`src/rtl/udp_rx_parser.sv`:
```
// Receive-side Ethernet/IPv4/UDP header parser: strips headers, forwards payload words,
// and detects ARP requests addressed to this node.
module udp_rx_parser #(
    parameter int CNT_WIDTH      = 16,
    parameter bit CHECK_UDP_PORT = 1'b1,
    parameter bit ARP_ENABLE     = 1'b1
) (
    input  logic                 clk,
    input  logic                 rst_n,
    input  logic                 rx_tvalid,
    input  logic [63:0]          rx_tdata,
    input  logic                 rx_tlast,
    input  logic                 rx_tuser,
    output logic                 rx_tready,
    input  logic [47:0]          fpga_mac_adr,
    input  logic [31:0]          fpga_ip_adr,
    input  logic [15:0]          fpga_udp_port,
    output logic                 out_valid,
    output logic [63:0]          out_data,
    input  logic                 out_ready,
    output logic                 arp_trigger,
    output logic [47:0]          arp_sender_mac,
    output logic [31:0]          arp_sender_ip,
    output logic [CNT_WIDTH-1:0] rx_pkt_count,
    output logic [CNT_WIDTH-1:0] rx_drop_count,
    output logic [3:0]           sm_state
);

    typedef enum logic [3:0] {
        IDLE     = 4'd0,
        HDR1     = 4'd1,
        IP2      = 4'd2,
        IP3      = 4'd3,
        UDP0     = 4'd4,
        UDP1     = 4'd5,
        PAYLOAD  = 4'd6,
        ARP2     = 4'd7,
        ARP3     = 4'd8,
        ARP4     = 4'd9,
        ARP5     = 4'd10,
        ARP_WAIT = 4'd11,
        DROP     = 4'd12
    } state_e;

    state_e                state_q;
    logic                  out_valid_q;
    logic [63:0]           out_data_q;
    logic                  arp_trigger_q;
    logic [47:0]           arp_mac_q;
    logic [31:0]           arp_ip_q;
    logic [47:0]           sha_shadow_q;
    logic [31:0]           spa_shadow_q;
    logic [15:0]           ipda_hi_q;
    logic [15:0]           sha_hi_q;
    logic [15:0]           tpa_hi_q;
    logic                  arp_match_q;
    logic [CNT_WIDTH-1:0]  pkt_cnt_q, pkt_cnt_d;
    logic [CNT_WIDTH-1:0]  drop_cnt_q, drop_cnt_d;
    logic                  xfer;
    logic                  port_ok;

    assign rx_tready  = (state_q == PAYLOAD) ? (~out_valid_q | out_ready) : 1'b1;
    assign xfer       = rx_tvalid & rx_tready;
    assign port_ok    = !CHECK_UDP_PORT || (rx_tdata[31:16] == fpga_udp_port);
    assign pkt_cnt_d  = (&pkt_cnt_q)  ? pkt_cnt_q  : pkt_cnt_q  + 1'b1;
    assign drop_cnt_d = (&drop_cnt_q) ? drop_cnt_q : drop_cnt_q + 1'b1;

    always_ff @(posedge clk or negedge rst_n) begin
        if (!rst_n) begin
            state_q       <= IDLE;
            out_valid_q   <= 1'b0;
            out_data_q    <= '0;
            arp_trigger_q <= 1'b0;
            arp_mac_q     <= '0;
            arp_ip_q      <= '0;
            sha_shadow_q  <= '0;
            spa_shadow_q  <= '0;
            ipda_hi_q     <= '0;
            sha_hi_q      <= '0;
            tpa_hi_q      <= '0;
            arp_match_q   <= 1'b0;
            pkt_cnt_q     <= '0;
            drop_cnt_q    <= '0;
        end else begin
            arp_trigger_q <= 1'b0;
            if (state_q == PAYLOAD && xfer) begin
                out_valid_q <= 1'b1;
                out_data_q  <= rx_tdata;
            end else if (out_ready) begin
                out_valid_q <= 1'b0;
            end

            if (xfer) begin
                // A tlast in any header state is a truncated frame: count it and resync.
                if (rx_tlast && state_q != PAYLOAD && state_q != ARP_WAIT) begin
                    state_q    <= IDLE;
                    drop_cnt_q <= drop_cnt_d;
                end else begin
                    case (state_q)
                        IDLE: state_q <= (rx_tdata[63:16] == fpga_mac_adr ||
                                          rx_tdata[63:16] == 48'hFFFF_FFFF_FFFF) ? HDR1 : DROP;
                        HDR1: begin
                            if (rx_tdata[31:16] == 16'h0800 && rx_tdata[15:8] == 8'h45)
                                state_q <= IP2;
                            else if (rx_tdata[31:16] == 16'h0806 && ARP_ENABLE)
                                state_q <= ARP2;
                            else
                                state_q <= DROP;
                        end
                        IP2:  state_q <= (rx_tdata[7:0] == 8'h11) ? IP3 : DROP;
                        IP3: begin
                            ipda_hi_q <= rx_tdata[15:0];
                            state_q   <= UDP0;
                        end
                        UDP0: state_q <= ({ipda_hi_q, rx_tdata[63:48]} == fpga_ip_adr && port_ok)
                                         ? UDP1 : DROP;
                        UDP1: state_q <= PAYLOAD;
                        PAYLOAD: begin
                            if (rx_tlast) begin
                                state_q <= IDLE;
                                if (rx_tuser) drop_cnt_q <= drop_cnt_d;
                                else          pkt_cnt_q  <= pkt_cnt_d;
                            end
                        end
                        ARP2: begin
                            sha_hi_q <= rx_tdata[15:0];
                            state_q  <= (rx_tdata[31:16] == 16'h0001) ? ARP3 : DROP;
                        end
                        ARP3: begin
                            sha_shadow_q <= {sha_hi_q, rx_tdata[63:32]};
                            spa_shadow_q <= rx_tdata[31:0];
                            state_q      <= ARP4;
                        end
                        ARP4: begin
                            tpa_hi_q <= rx_tdata[15:0];
                            state_q  <= ARP5;
                        end
                        ARP5: begin
                            arp_match_q <= ({tpa_hi_q, rx_tdata[63:48]} == fpga_ip_adr);
                            state_q     <= ARP_WAIT;
                        end
                        ARP_WAIT: begin
                            if (rx_tlast) begin
                                state_q     <= IDLE;
                                arp_match_q <= 1'b0;
                                if (arp_match_q && !rx_tuser) begin
                                    arp_mac_q     <= sha_shadow_q;
                                    arp_ip_q      <= spa_shadow_q;
                                    arp_trigger_q <= 1'b1;
                                end else begin
                                    drop_cnt_q <= drop_cnt_d;
                                end
                            end
                        end
                        DROP: begin
                            if (rx_tlast) begin
                                state_q    <= IDLE;
                                drop_cnt_q <= drop_cnt_d;
                            end
                        end
                        default: state_q <= IDLE;
                    endcase
                end
            end
        end
    end

    assign out_valid      = out_valid_q;
    assign out_data       = out_data_q;
    assign arp_trigger    = arp_trigger_q;
    assign arp_sender_mac = arp_mac_q;
    assign arp_sender_ip  = arp_ip_q;
    assign rx_pkt_count   = pkt_cnt_q;
    assign rx_drop_count  = drop_cnt_q;
    assign sm_state       = state_q;

endmodule

```
`config.mk`:
```
export PLATFORM = asap7
export DESIGN_NAME = udp_rx_parser
export DESIGN_NICKNAME = d
export VERILOG_FILES = /design/src/rtl/udp_rx_parser.sv
export SDC_FILE = /design/constraint.sdc
export NUM_CORES = 1
export LEC_CHECK = 0
export ABC_CLOCK_PERIOD_IN_PS = 270
export BUFFER_PORTS_ARGS = -buffer_cell BUFx2_ASAP7_75t_R
export CAP_MARGIN = 20
export CORE_ASPECT_RATIO = 1.4
export CORE_MARGIN = 1.5
export CORE_UTILIZATION = 39
export CORNER = BC
export CTS_BUF_LIST = BUFx4_ASAP7_75t_R BUFx8_ASAP7_75t_R BUFx16f_ASAP7_75t_R
export DETAILED_ROUTE_END_ITERATION = 8
export PLACE_DENSITY = 0.7
export SETUP_SLACK_MARGIN = 2.0
export SLEW_MARGIN = 15
export SYNTH_ARGS = -nofsm -noshare
export SYNTH_HDL_FRONTEND = slang
export SYNTH_SLANG_ARGS = --single-unit
```
`constraint.sdc`:
```
# times in ps, capacitances in fF
create_clock -name clk -period 270 [get_ports clk]
set_input_delay 40.5 -clock clk [delete_from_list [all_inputs] [get_ports clk]]
set_output_delay 40.5 -clock clk [all_outputs]
set_load 0.5 [all_outputs]
```
**After elaboration in Yosys (flattened, before gate mapping)**

Index checks and enable logic that the tools add are counted.
Widths: inputs -> output; s select.

- Logic and storage cells: 104
- Memory bits (read-only): 0
- Bits of input ports: 166
- Output and inout port bits: 183
- Memories: 0
- Memory bits (writable): 0
- Register bits: 311
- Bits in latches: 0

- Div/mod/pow operators: 0
- Order comparisons: 0
- Bitwise operators: 6
- Mux-type cells: 27
- Multipliers: 0
- $add $sub $neg: 2
- Equality and inequality tests: 31
- Shift-type cells: 0
- Reductions and logical operators: 24

Operators with widths:

| operator | count |
|---|---|
| $mux 16 | 7 |
| $eq 32x32->1 | 2 |
| $eq 48x48->1 | 1 |
| $eq 48x48->1 const B | 1 |
| $pmux 16 s3 | 1 |
| $pmux 4 s11 | 1 |
| $add 16x1->16 const B | 2 |
| $eq 16x12->1 const B | 2 |
| $reduce_and 16->1 | 2 |
| $mux 4 | 7 |
| $eq 4x4->1 const B | 5 |
| $eq 16x1->1 const B | 1 |
| $eq 16x16->1 | 1 |
| $eq 4x3->1 const B | 4 |
| $reduce_and 3->1 | 4 |
| $mux 1 | 9 |
| $ne 3x3->1 const B | 3 |
| $eq 4x2->1 const B | 2 |
| $eq 8x5->1 const B | 1 |
| $eq 8x7->1 const B | 1 |
| $reduce_and 7->1 | 1 |
| $logic_and 1x1->1 | 6 |
| $ne 3x2->1 const B | 2 |
| $reduce_and 6->1 | 1 |
| 19 further kinds | 23 |

**Longest topological paths before layout**

- Word-level depth: 7
- Mapped depth: 10
- Gate-level depth less buffers: 7

**Worst setup path after synthesis**

No wires, ideal clock.

- Path kind: reg-to-reg
- From: register state_q[1], in the netlist sm_state[1]
- To: register pkt_cnt_q[10], in the netlist rx_pkt_count[10]
- Buffers on the path: 1
- Data arrival time: 244.7 ps
- Clock period less this slack: 260.0 ps
- Data required time: 254.6 ps
- Cell stages (with the launch flop): 8
- Path slack: 10.0 ps
- Setup time: 15.4 ps
- Cell sequence: DFFASRHQNx1 > BUFx2 > OR4x1 > OR5x1 > OR3x1 > OR4x1 > NOR2x1 > XNOR2x1

- Cells in the longest elaborated chain, start to end: 5
- Elaborated cells between the ends (all ways): 9
- Those cells by class: eq/ne: 3; mux: 1; bitwise: 2; reduce/logical: 3

Ends and longest elaborated chain:

| element | RTL line | RTL |
|---|---|---|
| start: declaration | 45 | `state_e state_q;` |
| start signal: assignment | 100 | `IDLE: state_q <= (rx_tdata[63:16] == fpga_mac_adr \|\|` |
| start signal: assignment | 110 | `IP2: state_q <= (rx_tdata[7:0] == 8'h11) ? IP3 : DROP;` |
| start signal: assignment | 115 | `UDP0: state_q <= ({ipda_hi_q, rx_tdata[63:48]} == fpga_ip_adr && port_ok)` |
| parallel branches: the longest is 4 deep, another holds $eq 4x3->1 | n/a |  |
| $reduce_and 6->1 (no line) * | n/a |  |
| end signal: assignment | 122 | `else pkt_cnt_q <= pkt_cnt_d;` |
| end: declaration | 57 | `logic [CNT_WIDTH-1:0] pkt_cnt_q, pkt_cnt_d;` |

Mark *: on every way between the ends.
A chain may end at the register's enable or synchronous reset.

**Worst setup path in the final report**

- From: register state_q[0], in the netlist sm_state[0]
- To: register arp_ip_q[11], in the netlist arp_sender_ip[11]

- Cells in the longest elaborated chain, start to end: 5
- Elaborated cells between the ends (all ways): 10
- Those cells by class: eq/ne: 4; mux: 1; bitwise: 2; reduce/logical: 3

Ends and longest elaborated chain:

| element | RTL line | RTL |
|---|---|---|
| parallel branches: the longest is 4 deep, another holds $eq 4x3->1 | n/a |  |
| $reduce_and 5->1 (no line) * | n/a |  |
| end signal: assignment | 148 | `arp_ip_q <= spa_shadow_q;` |
| end: declaration | 50 | `logic [31:0] arp_ip_q;` |

Marked as above.

==> out/results.ini <==
[status]
outcome = completed

[setup_path]
end_kind = flop
path_cells = BUFx6f > OR2x2 > OR3x1 > NOR3x1 > AND3x4 > BUFx6f > NAND2x1 > OA21x2
cp_slowest_stage_delay_ps = 49
crit_start = sm_state[0]
path_depth = 8
rr_worst_depth = 8
crit_end = arp_sender_ip[11]
cpLargestDelayFamily = simple AND/OR/NAND/NOR gates
rr_startpoint = sm_state[0]
cp_num_buf_inv = 2
cp.arrival_ps = 312
timing.critical_path.mode_cell = BUFx6f
worstPathRequired_ps = 319
path_max_fanout = 27
r2r_end = arp_sender_ip[11]
critPathLaunchType = flop
reg2reg_setup_slack_ps = 7
cp_slowest_cell = DFFASRHQNx1
worstSetupPathType = reg -> reg

[floorplanning]
fp.dieW_um = 23.5
die_h_um = 31.7
coreArea_um2 = 580
start_util = 0.396
rows = 105
ioPinCount = 349
fp.dieArea_um2 = 746

[clock_network]
clock_latency_ps = 68
clockBufferDepth = 3
clk_pin_slew_worst_paths_ps = 21
cts_inserted_buffers = 17
htree_levels = 1
root_buffer = BUFx8
cts_tree = done
cts_sinks = 311

[sta]
layout_setup_ws_ps = 7.12
drv_slew = 0
timing.final.hold_violations = 0
maxSlewHeadroom = 0.497
fin_skew_ps = 8.64
tightest_slew_ps = 161
fmax_mhz = 3800
final.min_clock_period_ps = 263
fin_crit_sh = 0.974
setup_viol_count_final = 0
rsz0062_at_grt = true

[global_route]
grt_pass1_vias = 15500
grt_pass1_wl_mm = 9.41
grt_max_degree = 44
grt_remaining_overflow = 0
gr-usage-all-layers = 0.101

[place]
preCtsSetupSlack_ps = 9.67
place.gp.congestion = 0.575
dpl.hpwl_mm = 4.99
place_area_um2 = 276
io_buffers = 348

[detailed_routing]
route.m3.wl_mm = 3.24
via_count = 17300
drt_first_pass_iters = 5
finalWirelength_mm = 6.52
drc = 0
via_per_inst = 6.99
highest_layer = M5
wl_per_cell_um = 2.64
wl_m4_um = 780
ant_nets = 0
drt_iter0_markers = 493
route.layer.m2.wl_mm = 2.16

[synthesis]
synth.distinct_cells = 40
ys.flop_type = DFFASRHQNx1
synth_area_per_cell_um2 = 0.151
yosys.cell_count.top_type = DFFASRHQNx1
syn_area_um2 = 230
yosys-top-cells-count = DFFASRHQNx1, INVx1, AO21x1, NAND2x1, OA21x2
synth_area_leaders = DFFASRHQNx1, XNOR2x2, AO21x1, OA21x2, NAND2x1
async_flop_share = 1.00
synth_top_area_frac = 0.513
seq_area_frac_synth = 0.513
ys_warn_count = 1
syn_inst = 1520
ys_seq_elements = 311
yosys.area.top_type = DFFASRHQNx1

[cells_and_area]
area_growth_pct = 25.0
postLayoutCoreUtil = 0.495
fill_cells = 2853
nets = 2414
fin_area_um2 = 287
diodes = 0
drive_above_1_share = 0.385

[power_and_ir_drop]
vdd_drop_max_uv = 9600
finalPower_mw = 5.37
p_leak_nw = 156
powerDensity_mw_per_mm2 = 18700

[min_path]
min_path_type = in -> async

[job]
drv_cap = 0

[how the worst min path moves through the flow]
stage	startpoint	end	cells past startpoint
after floorplan	rst_n	arp_match_q	0
after global placement	arp_match_q	arp_match_q	1
after detailed placement	arp_match_q	arp_match_q	1
after CTS	rx_tdata[39]	out_data[39]	3
after global routing	out_ready	out_valid	4
final	rst_n	sha_shadow_q[35]	3
[cell type report]
cell class,instances,area [µm²],area share
Inverter,212,9.35,0.0325
Tie cell,311,13.6,0.0474
Multi-Input combinational cell,919,96.6,0.336
Clock inverter,9,0.977,0.00340
Sequential cell,311,118,0.411
Clock buffer,21,5.50,0.0191
Tap cell,210,6.12,0.0213
Timing Repair Buffer,476,37.1,0.129
[cells by family after synthesis]
logic type | count (synthesis) | synth area share
AND/OR/NAND/NOR | 460 | 0.185
other | 1 | 0.000190
flip-flops | 311 | 0.513
AO/OA/AOI/OAI | 342 | 0.152
XOR/XNOR | 116 | 0.0814
buffers and inverters | 290 | 0.0676
[power by group]
part           switching (mW)  leakage [nW]  total, mW  internal, mW
clock                   0.626          6.01       1.22         0.590
combinational           0.777           116       1.79          1.02
sequential              0.335          34.7       2.36          2.03
[placed cells by master (no fill, tap or decap), types with 4 or more instances in the layout]
master       count
AO221x1          4
OA21x2         118
AOI21x1         20
OR5x1            9
NAND2x1        129
XNOR2x2         84
OAI22x1          5
AO21x1         153
BUFx8            4
OR4x1           20
AND3x1          10
XNOR2x1          6
INVx3            4
AO22x1           6
NAND3x1          4
OAI21x1         10
AND4x1          41
INVx1          209
AO32x1           4
TIEHIx1        311
NOR3x1           5
OR2x2           16
AND5x1          14
BUFx16f         14
AND2x2          95
AOI22x1          7
OR3x1           22
XOR2x2          26
BUFx2          408
NOR2x1          90
DFFASRHQNx1    311
OA22x2           8
INVx2            4
BUFx6f          18
BUFx3           47
[registers in the layout, summed over array words and instances (netlist names)]
signal          cells
arp_sender_mac     48
arp_sender_ip      32
out_valid           1
spa_shadow_q       32
rx_drop_count      16
sm_state            4
sha_shadow_q       48
ipda_hi_q          16
arp_trigger         1
sha_hi_q           16
out_data           64
tpa_hi_q           16
rx_pkt_count       16
arp_match_q         1
[timing repair]
item | CTS | global route
hold endpoints to repair | 189 | 3
hold buffers | 59 | 2
resized for setup | 0 | 4
endpoints found under the setup margin | 0 | 42
setup buffers | 0 | 3
[per-layer routing]
metal  up-vias  track usage
M1        6047            -
M2        9632        0.217
M3        1350        0.212
M4         224       0.0292
M5           0       0.0316
M6           0            0
M7           -            0
[metrics by stage]
step / hold WS (ps) / std cells / setup TNS [ps]
2_1_floorplan: 23.6 / 1830 / 0
6_report: 2.80 / 2469 / 0
5_1_grt: 0.207 / 2469 / -0.766
3_3_place_gp: 39.3 / 2373 / 0
4_1_cts: 0.122 / 2462 / 0
3_5_place_dp: 39.5 / 2373 / 0
[tightest hold or removal path: cells and delay by family]
kind	cells	cell delay, ps
buf+inv	3	50
(Power assumes the default switching activity.)
